### config.mk
export PLATFORM = ihp-sg13g2
export DESIGN_NAME = risc_v_mike_uart_mmio_fifo
export DESIGN_NICKNAME = d
export VERILOG_FILES = /design/src/rtl/risc_v_mike_uart_mmio_fifo.sv
export SDC_FILE = /design/constraint.sdc
export NUM_CORES = 1
export LEC_CHECK = 0
export BUFFER_PORTS_ARGS = -buffer_cell sg13g2_buf_2
export CAP_MARGIN = 30
export CORE_MARGIN = 35
export CORE_UTILIZATION = 40
export DETAILED_ROUTE_END_ITERATION = 6
export SKIP_LAST_GASP = 1
export SYNTH_ARGS = -nofsm -noshare
export SYNTH_HDL_FRONTEND = slang
export SYNTH_SLANG_ARGS = --single-unit
### constraint.sdc
create_clock -name clk -period 2.6 [get_ports clk]
set_input_delay 0.13 -clock clk [delete_from_list [all_inputs] [get_ports clk]]
set_output_delay 0.13 -clock clk [all_outputs]
set_load 0.02 [all_outputs]
### src/rtl/risc_v_mike_uart_mmio_fifo.sv
// Purpose: MMIO bridge between the core data port and UART TX/RX engines, with
//   TX/RX FIFOs, autonomous flag handshakes, sticky errors and a level irq.
// Ports: data_mmio_* (register access, combinational read data), tx_*/rx_* (UART
//   engine handshake), parity_error, irq (registered level); clk, rst (async, active-low).
module risc_v_mike_uart_mmio_fifo #(
  parameter int DATA_W   = 8,
  parameter int TX_DEPTH = 8,
  parameter int RX_DEPTH = 8
) (
  input  logic              clk,
  input  logic              rst,
  input  logic [31:0]       data_mmio_addr,
  input  logic              data_mmio_wr_addr_val,
  input  logic              data_mmio_rd_val,
  input  logic [31:0]       data_mmio_wr_data,
  output logic [31:0]       data_mmio_rd_data,
  output logic [DATA_W-1:0] tx_data,
  output logic              tx_send,
  input  logic              tx_flag,
  output logic              tx_flag_clr,
  input  logic [DATA_W-1:0] rx_data,
  input  logic              rx_flag,
  input  logic              parity_error,
  output logic              rx_flag_clr,
  output logic              irq
);

  localparam int TX_PW = $clog2(TX_DEPTH);
  localparam int TX_CW = $clog2(TX_DEPTH + 1);
  localparam int RX_PW = $clog2(RX_DEPTH);
  localparam int RX_CW = $clog2(RX_DEPTH + 1);

  localparam logic [31:0] A_TXDATA = 32'h00;
  localparam logic [31:0] A_RXDATA = 32'h04;
  localparam logic [31:0] A_STATUS = 32'h08;
  localparam logic [31:0] A_STCLR  = 32'h0C;
  localparam logic [31:0] A_IRQEN  = 32'h10;

  typedef enum logic [1:0] {T_IDLE, T_WAIT, T_CLR} tx_st_t;
  typedef enum logic {R_IDLE, R_CLR} rx_st_t;

  // FIFO storage and pointers
  logic [DATA_W-1:0] tx_mem_q [TX_DEPTH];
  logic [DATA_W-1:0] rx_mem_q [RX_DEPTH];
  logic [TX_PW-1:0]  tx_wp_q, tx_rp_q;
  logic [RX_PW-1:0]  rx_wp_q, rx_rp_q;
  logic [TX_CW-1:0]  tx_cnt_q, tx_cnt_d;
  logic [RX_CW-1:0]  rx_cnt_q, rx_cnt_d;

  tx_st_t            tx_st_q, tx_st_d;
  rx_st_t            rx_st_q, rx_st_d;
  logic [DATA_W-1:0] tx_dat_q, tx_dat_d;
  logic              tx_send_q, tx_send_d, tx_clr_q, tx_clr_d, rx_clr_q, rx_clr_d;
  logic              tx_ovf_q, tx_ovf_d, rx_ovf_q, rx_ovf_d, par_q, par_d;
  logic [2:0]        irq_en_q, irq_en_d;
  logic              irq_q, irq_d;

  logic tx_full, tx_empty, rx_full, rx_empty;
  logic tx_push_req, tx_push, tx_pop, rx_push_req, rx_push, rx_pop, stclr;

  assign tx_full  = (tx_cnt_q == TX_CW'(TX_DEPTH));
  assign tx_empty = (tx_cnt_q == '0);
  assign rx_full  = (rx_cnt_q == RX_CW'(RX_DEPTH));
  assign rx_empty = (rx_cnt_q == '0);

  assign tx_push_req = data_mmio_wr_addr_val && (data_mmio_addr == A_TXDATA);
  // A push into a full FIFO still lands if the same edge frees a slot
  assign tx_push     = tx_push_req && (!tx_full || tx_pop);
  assign rx_pop      = data_mmio_rd_val && (data_mmio_addr == A_RXDATA) && !rx_empty;
  assign rx_push     = rx_push_req && (!rx_full || rx_pop);
  assign stclr       = data_mmio_wr_addr_val && (data_mmio_addr == A_STCLR);

  // TX handshake: pop head into the holding register, then wait for done/clear
  always_comb begin
    tx_st_d   = tx_st_q;
    tx_dat_d  = tx_dat_q;
    tx_send_d = tx_send_q;
    tx_clr_d  = tx_clr_q;
    tx_pop    = 1'b0;
    case (tx_st_q)
      T_IDLE: if (!tx_empty) begin
        tx_pop    = 1'b1;
        tx_dat_d  = tx_mem_q[tx_rp_q];
        tx_send_d = 1'b1;
        tx_st_d   = T_WAIT;
      end
      T_WAIT: if (tx_flag) begin
        tx_send_d = 1'b0;
        tx_clr_d  = 1'b1;
        tx_st_d   = T_CLR;
      end
      T_CLR: if (!tx_flag) begin
        tx_clr_d = 1'b0;
        tx_st_d  = T_IDLE;
      end
      default: tx_st_d = T_IDLE;
    endcase
  end

  // RX handshake: one push per rx_flag assertion, then hold clear until flag drops
  always_comb begin
    rx_st_d     = rx_st_q;
    rx_clr_d    = rx_clr_q;
    rx_push_req = 1'b0;
    case (rx_st_q)
      R_IDLE: if (rx_flag) begin
        rx_push_req = 1'b1;
        rx_clr_d    = 1'b1;
        rx_st_d     = R_CLR;
      end
      R_CLR: if (!rx_flag) begin
        rx_clr_d = 1'b0;
        rx_st_d  = R_IDLE;
      end
      default: rx_st_d = R_IDLE;
    endcase
  end

  always_comb begin
    tx_cnt_d = tx_cnt_q + TX_CW'(tx_push) - TX_CW'(tx_pop);
    rx_cnt_d = rx_cnt_q + RX_CW'(rx_push) - RX_CW'(rx_pop);
    // Set terms are OR-ed after the clear so a same-cycle set wins
    tx_ovf_d = (tx_ovf_q && !(stclr && data_mmio_wr_data[6])) || (tx_push_req && !tx_push);
    rx_ovf_d = (rx_ovf_q && !(stclr && data_mmio_wr_data[5])) || (rx_push_req && !rx_push);
    par_d    = (par_q    && !(stclr && data_mmio_wr_data[7])) || (rx_push_req && parity_error);
    irq_en_d = irq_en_q;
    if (data_mmio_wr_addr_val && (data_mmio_addr == A_IRQEN)) irq_en_d = data_mmio_wr_data[2:0];
    // Sourced from current register state, so irq lags its condition by one cycle
    irq_d = |(irq_en_q & {tx_ovf_q || rx_ovf_q || par_q, tx_empty, !rx_empty});
  end

  always_comb begin
    data_mmio_rd_data = 32'hDEADBEEF;
    case (data_mmio_addr)
      A_TXDATA: data_mmio_rd_data = 32'h0;
      A_RXDATA: data_mmio_rd_data = rx_empty ? 32'h0 : 32'(rx_mem_q[rx_rp_q]);
      A_STATUS: data_mmio_rd_data = {8'h0, 8'(rx_cnt_q), 8'(tx_cnt_q), par_q, tx_ovf_q, rx_ovf_q,
                                     (tx_st_q != T_IDLE), rx_empty, rx_full, tx_empty, tx_full};
      A_STCLR:  data_mmio_rd_data = 32'h0;
      A_IRQEN:  data_mmio_rd_data = {29'h0, irq_en_q};
      default:  data_mmio_rd_data = 32'hDEADBEEF;
    endcase
  end

  always_ff @(posedge clk) begin
    if (tx_push) tx_mem_q[tx_wp_q] <= data_mmio_wr_data[DATA_W-1:0];
    if (rx_push) rx_mem_q[rx_wp_q] <= rx_data;
  end

  always_ff @(posedge clk or negedge rst) begin
    if (!rst) begin
      tx_wp_q <= '0; tx_rp_q <= '0; tx_cnt_q <= '0;
      rx_wp_q <= '0; rx_rp_q <= '0; rx_cnt_q <= '0;
      tx_st_q <= T_IDLE; rx_st_q <= R_IDLE;
      tx_dat_q <= '0; tx_send_q <= 1'b0; tx_clr_q <= 1'b0; rx_clr_q <= 1'b0;
      tx_ovf_q <= 1'b0; rx_ovf_q <= 1'b0; par_q <= 1'b0;
      irq_en_q <= '0; irq_q <= 1'b0;
    end else begin
      if (tx_push) tx_wp_q <= tx_wp_q + TX_PW'(1);
      if (tx_pop)  tx_rp_q <= tx_rp_q + TX_PW'(1);
      if (rx_push) rx_wp_q <= rx_wp_q + RX_PW'(1);
      if (rx_pop)  rx_rp_q <= rx_rp_q + RX_PW'(1);
      tx_cnt_q <= tx_cnt_d; rx_cnt_q <= rx_cnt_d;
      tx_st_q <= tx_st_d; rx_st_q <= rx_st_d;
      tx_dat_q <= tx_dat_d; tx_send_q <= tx_send_d; tx_clr_q <= tx_clr_d; rx_clr_q <= rx_clr_d;
      tx_ovf_q <= tx_ovf_d; rx_ovf_q <= rx_ovf_d; par_q <= par_d;
      irq_en_q <= irq_en_d; irq_q <= irq_d;
    end
  end

  assign tx_data     = tx_dat_q;
  assign tx_send     = tx_send_q;
  assign tx_flag_clr = tx_clr_q;
  assign rx_flag_clr = rx_clr_q;
  assign irq         = irq_q;

endmodule

==> run_results.csv, run 1 <==
group,metric,value,unit
routing,via_per_inst,5.782,
sta,grt_setup_unrepaired,"false",
routing,drcViolationCount,0,
sta,fin_crit,1.948,ns
sta,max_slew.worst_pin.slew,0.4083,ns
sta,slew_headroom,83.72,%
floorplan,n_tap_cell,0,
place,hpwl,21460,um
routing,vias,5435,
clocking,cts.clk_slew.worst_paths,0.03,ns
global_route,grt_pass1_wl,42850,um
synth,syn_area,15340,um^2
worst_setup_path,crit_required,2.47,ns
global_route,grt_max_degree,17,
global_route,grt-ovfl-total,0,
power_and_ir_drop,finalPower,8.806,mW
global_route,grt_util_all_layers,5.374,%
clocking,clock-root-buffer,"buf_8",
clocking,worstSkewPairLatency,0.37,ns
synth,synth.area.mux_share,24.86,%
sta,hold_viol,0,
sta,skew,0.008588,ns
floorplan,die_x,265.8,um
floorplan,die_h,265.8,um
clocking,cts_resized,0,
job,maxCapViolCount,0,
synth,yosys.area_share.simple,9.958,%
synth,yosys_warnings,1,
sta,fanout_violations,1,
clocking,cts_max_path_buffers,3,
floorplan,start_util,40.74,%
routing,routedWlPerCell,30.38,um
sta,max_freq,513.4,MHz
synth,netlist_instances,679,
sta,fin_crit_sh,74.91,%
hold_path,hold_path_class,"in2reg",
clocking,cts_buffers,49,
sta,maxSlewViolCount,0,
worst_setup_path,crit_arrival,1.82,ns
worst_setup_path,cp-end-kind,"output port",
synth,synth_comb_area_leader,"multiplexers",
power_and_ir_drop,peakVddDrop,7.244,mV
finish,layout-drive-gt1-share,16.60,%
routing,postRouteAntennaNets,0,
synth,synth_compound_area_share,4.102,%
global_route,antenna_found_initial,0,
finish,final_cell_mix,"169 x dfrbpq_1, 143 x mux2_1, 128 x tiehi",
run_status,status,"finished with violations",
floorplan,dieArea,70670,um^2
finish,final_common_cell,"dfrbpq_1",
synth,syn_area_per_cell,22.60,um^2
floorplan,num_rows,51,
synth,synthXorXnorAreaFrac,1.419,%
place,globalplace.congestion,0.5088,
clocking,h-tree-depth,5,
routing,drt_iter0_markers,242,
worst_setup_path,crit_type,"reg2out",
power_and_ir_drop,pwr_density_cell,474.7,nW/um^2
finish,nets,1012,
place,io_buffers,93,
global_route,grt_pass1_vias,5882,
worst_setup_path,worst_setup_path_start_kind,"flip-flop",
routing,dr.pass1.iters,4,
clocking,cts_tree,"done",
power_and_ir_drop,power.leakage,1321,nW
run_status,violations,"fanout limit",
synth,synth.distinct_cells,35,
sta,setup_tns,0,ns
clocking,cts_sinks,169,
floorplan,fp.coreArea,37660,um^2
finish,areaGrowthSynthToFinish,20.92,%
finish,diodes,0,
synth,ys_seq_area_share,53.96,%
sta,setup_violations,0,
floorplan,num_io_pins,123,
worst_setup_path,crit_fanout,8,
synth,synth_seq_cells,169,
routing,routed_wl,28560,um
routing by layer:
metal   wire, um  global-route usage [%]
Metal2     16100                   13.70
Metal3     12030                   8.336
Metal4       427                       0
Metal5         0                       0
report_power, final:
part	internal, mW	switching (mW)
Clock	1.83	0.856
Sequential	4.43	0.307
Combinational	0.855	0.522
Total	7.12	1.69
synth_stat cells:
cell type  count  area, um^2
buf_4         12       174.2
nor3_2         1       16.33
xnor2_1       13       188.7
a21oi_1       25       226.8
and2_1         8       72.58
nor2b_1       16       145.2
and3_1         1       12.70
buf_8          1       23.59
nor3_1        12       108.9
a221oi_1       2       29.03
or4_1          6       87.09
nor2_1        31       225.0
o21ai_1       20       181.4
buf_1         62       450.0
buf_2         15       136.1
inv_1         14       76.20
tielo          1       7.258
a22oi_1        6       65.09
mux4_1        32        1219
nand2_1       20       145.2
mux2_1       143        2595
nand4_1       13       141.5
or2_1          5       45.36
or3_1          1       12.70
nand3b_1       1       12.70
xor2_1         2       29.03
and4_1         5       72.58
dfrbpq_1     169        8279
nor4_2        10       217.7
nand2b_1       4       36.29
a21o_1        10       127.0
tiehi          1       7.258
and3_2         3       38.10
nor4_1         6       65.32
nand3_1        8       72.58
layout make-up:
cell class | count | area (um^2)
clock buffer | 49 | 1504
sequential | 169 | 8279
inverter | 14 | 76.20
multi-input combinational | 404 | 6189
clock inverter | 9 | 48.99
fill | 2059 | 19110
tie | 133 | 965.3
timing repair buffer | 162 | 1490
critical path: stages (launching register included):
cell      delay (ns)
dfrbpq_1        0.33
buf_1           0.30
mux4_1          0.30
mux2_1          0.15
a22oi_1         0.10
nand2_1         0.13
buf_2           0.14
repair_timing:
item,in CTS,in global routing
setup buffers,0,0
hold buffers,16,0
endpoints found under the hold margin,66,0
per-stage QoR:
step	hold slack (ns)	worst slack (ns)	cells	area, um^2	util [%]
floorplan	0.1622	1.173	810	16290	-
global placement	0.2493	0.5093	866	16740	44.44
detailed placement	0.2477	0.4814	866	16740	44.44
CTS	0.002133	0.6314	940	18550	49.26
global route	0.0009945	0.5313	940	18550	49.26
finish	0.01611	0.6523	940	18550	49.26
flip-flops by register name, indices dropped and copies added, names as in the netlist, 2 cells and up:
register	count
irq_en_q	3
tx_wp_q	3
tx_st_q	2
rx_rp_q	3
rx_wp_q	3
rx_mem_q	64
rx_cnt_q	4
tx_cnt_q	4
tx_mem_q	64
tx_rp_q	3
tx_data	8
worst paths after layout:
check	from	end	slack [ns]	depth (start not counted)
max	rx_rp_q[0]	data_mmio_rd_data[5]	0.65	6
min in group asynchronous	rst	tx_cnt_q[2]	0.32	2
min reg2reg	rx_st_q	rx_flag_clr	0.30	1
min	rx_data[5]	rx_mem_q[7][5]	0.02	2
max in group asynchronous	rst	tx_data[1]	1.55	5
max reg2reg	tx_st_q[1]	tx_mem_q[3][2]	0.91	6
cell families (layout without fill, tap and decap cells):
logic type,count (synthesis),after routing
xor+xnor,15,15
simple gates,151,151
compound gates,63,63
buf+inv,104,234
other cells,2,133
flops,169,169
mux,175,175
Power figures use the tool's default switching activity.
==> run 2: changes to the inputs <==
ABC_AREA = 1   (was unset)
clock period = 1.6 ns   (was 2.6 ns; I/O delays follow)
==> run 2 against run 1 <==
  * The run ends with fanout limit, setup timing unresolved
  * Power is 64% higher
  * Via count is 28% higher
  * Worst hold slack better by 0.0065 ns
  * Synthesized cell count is 37% higher
  * Worst setup slack worse by 0.67 ns
  * Core utilization is 2.8 points higher
  * Area after synthesis is 2.0% lower
  * Flip-flop and latch count stayed put
  * Design area is 2.5% higher
  * Final cell count is 34% higher
  * Combinational power is 80% higher
  * Highest routed layer unchanged
  * Count of clock-buffer cells in the layout stayed put
==> run_results.csv, run 2 <==
group,metric,value,unit
run_status,status,"finished with violations",
run_status,violations,"fanout limit, setup timing",
routing,postRouteAntennaNets,0,
floorplan,die_h,263.8,um
clocking,cts_tree,"done",
hold_path,min_to,"rx_ovf_q",
sta,grt_setup_unrepaired,"true",
place,place_inst,1181,
routing,dr.pass1.iters,4,
finish,stdcell_count,1261,
worst_setup_path,crit_required,1.52,ns
worst_setup_path,cp_slowest_cell,"dfrbpq_2",
global_route,grt_max_degree,17,
worst_setup_path,worst_setup_path_start_kind,"flip-flop",
place,io_buffers,93,
synth,yosysMostFrequentCell,"nand2_1",
synth,synth.top_cell.area_share,55.08,%
sta,postLayoutSetupSlackWorst,-0.01930,ns
worst_setup_path,crit_arrival,1.54,ns
clocking,clock-root-buffer,"buf_8",
place,globalplace.congestion,0.5908,
floorplan,start_util,41.11,%
floorplan,n_tap_cell,0,
synth,synthFlopType,"dfrbpq_1",
worst_setup_path,reg2reg_depth,11,
synth,ys_seq_area_share,55.08,%
hold_path,holdPathStages,4,
power_and_ir_drop,pwr_density_cell,759.0,nW/um^2
synth,synth_commonest_cells,"172 x nand2_1, 169 x dfrbpq_1, 155 x o21ai_1",
clocking,cts_sinks,169,
floorplan,num_io_pins,123,
routing,vias,6978,
sta,slew_headroom,83.54,%
clocking,cts_buffers,49,
finish,areaGrowthSynthToFinish,26.57,%
floorplan,num_rows,50,
worst_setup_path,crit_fanout,7,
finish,final_common_cell,"nand2_1",
synth,ys_top_cells_by_area,"dfrbpq_1 55%, o21ai_1 9.4%, nand2_1 8.3%",
sta,skew,0.006788,ns
routing,routed_wl,30790,um
place,place_ws,0.03001,ns
power_and_ir_drop,peakVddDrop,21.88,mV
clocking,cts.clk_slew.worst_paths,0.03,ns
power_and_ir_drop,power.leakage,1211,nW
synth,synth_largest_area_cell,"dfrbpq_1",
global_route,grt_pass1_vias,7210,
sta,hold_viol,0,
sta,fin_crit,1.619,ns
finish,fin_util,52.03,%
hold_path,hold_path_class,"in2reg",
clocking,cts_max_path_buffers,3,
finish,final_cell_mix,"170 x nand2_1, 166 x dfrbpq_1, 155 x o21ai_1",
job,maxCapViolCount,0,
worst_setup_path,critPathMaxStageDelay,0.22,ns
finish,nets,1333,
synth,syn_area,15030,um^2
place,place_area,16960,um^2
global_route,grt-ovfl-total,0,
worst_setup_path,r2r_start,"rx_cnt_q[2]",
routing,via_per_inst,5.534,
routing,drcViolationCount,0,
synth,syn_area_per_cell,16.21,um^2
worst_setup_path,path_cells,"buf_8 > buf_16 > mux2_1 > a221oi_1 > a21oi_2 > a22oi_1 > nand2_2 > buf_8",
worst_setup_path,critical-path-top-delay-family,"compound AO/OA/AOI/OAI gates",
floorplan,die_x,263.8,um
worst_setup_path,r2r_setup_slack,0.13,ns
worst_setup_path,crit_type,"reg2out",
floorplan,fp.coreArea,36560,um^2
routing,drt_iter0_markers,304,
place,hpwl,23580,um
sta,max_slew.worst_pin.slew,0.4127,ns
worst_setup_path,worstReg2RegEnd,"rx_mem_q[0][5]",
worst_setup_path,crit_buf_inv,3,
global_route,antenna_found_initial,0,
clocking,h-tree-depth,5,
synth,synth.distinct_cells,31,
global_route,grt_util_all_layers,5.783,%
hold_path,hold_path.startpoint,"data_mmio_wr_data[5]",
power_and_ir_drop,finalPower,14.44,mW
floorplan,dieArea,69610,um^2
finish,design_area,19020,um^2
sta,setup_violations,4,
clocking,worstSkewPairLatency,0.37,ns
synth,yosys_warnings,1,
synth,netlist_instances,927,
finish,diodes,0,
worst_setup_path,crit_top_cell,"buf_8",
sta,maxSlewViolCount,0,
sta,fanout_violations,1,
routing,routedWlPerCell,24.42,um
global_route,grt_pass1_wl,46980,um
sta,max_freq,617.6,MHz
worst_setup_path,cp-end-kind,"output port",
sta,fin_crit_sh,101.2,%
finish,layout-drive-gt1-share,18.08,%
synth,synth_seq_cells,169,
run 2: cell count changes in the layout (fill, tap and decap cells not counted), moves of 14 or more:
cell	change
buf_1	+14
buf_2	+15
inv_1	+63
mux2_1	-135
mux4_1	-32
nand2_1	+150
nand2_2	+14
nand2b_1	+33
nand3_1	+53
nor2_2	+22
o21ai_1	+135
run 2: report_power, final:
part	switching [mW]	internal, mW
sequential	0.401	7.19
clock	1.39	2.98
combinational	1.45	1.03
run 2: timing repair:
item,CTS,global route
hold endpoints to repair,19,0
setup buffers,6,4
endpoints found under the setup margin,8,53
resized for setup,13,21
pin swaps,7,15
hold buffers,12,0
run 2: stage by stage:
| stage | setup TNS (ns) | hold WS [ns] |
|---|---|---|
| CTS | -0.3720 | 0.008240 |
| floorplan | 0 | 0.1122 |
| detailed placement | 0 | 0.1865 |
| finish | -0.04718 | 0.02264 |
| global placement | 0 | 0.1867 |
| global route | -1.032 | 0.02992 |
run 2: worst min-delay path: cells and delay by family:
family	cells	cell delay, ns
AOI/OAI and AO/OA	2	0.15
buffers and inverters	2	0.12
run 2: cells by family after synthesis:
group | count (synthesis) | share of synthesized area, %
xor gates and xnor gates | 23 | 2.221
AOI/OAI and AO/OA | 224 | 14.34
other | 2 | 0.09657
and+or+nand+nor | 361 | 20.15
muxes | 8 | 0.9657
buffers and inverters | 140 | 7.147
DFF | 169 | 55.08
run 2: layer usage:
metal / wire (um) / share of wire [%] / vias up / GRT usage [%]
Metal1: - / - / 3742 / -
Metal4: 499 / 1.6 / 0 / 0
Metal2: 14760 / 48 / 3142 / 12.72
Metal5: 0 / 0 / - / 0
Metal3: 15530 / 50 / 94 / 10.58
run 2: how the worst max path moves through the flow:
stage / endpoint / startpoint / cells past startpoint
final: data_mmio_rd_data[7] / rx_rp_q[0] / 8
after detailed placement: rx_mem_q[4][5] / data_mmio_addr[29] / 13
after global routing: data_mmio_rd_data[2] / rx_rp_q[0] / 9
after global placement: tx_mem_q[0][2] / data_mmio_addr[29] / 13
after floorplan: data_mmio_rd_data[13] / data_mmio_addr[20] / 11
after CTS: data_mmio_rd_data[7] / rx_rp_q[0] / 8
run 2: final cells by class:
| type | count | area (um^2) |
|---|---|---|
| fillers | 2080 | 17540 |
| flip-flops and latches | 169 | 8285 |
| multi-input cells | 616 | 5719 |
| repair buffers | 208 | 2083 |
| clock buffers | 49 | 1504 |
| tie cells | 133 | 965.3 |
| inverters | 77 | 419.1 |
| clock inverters | 9 | 48.99 |
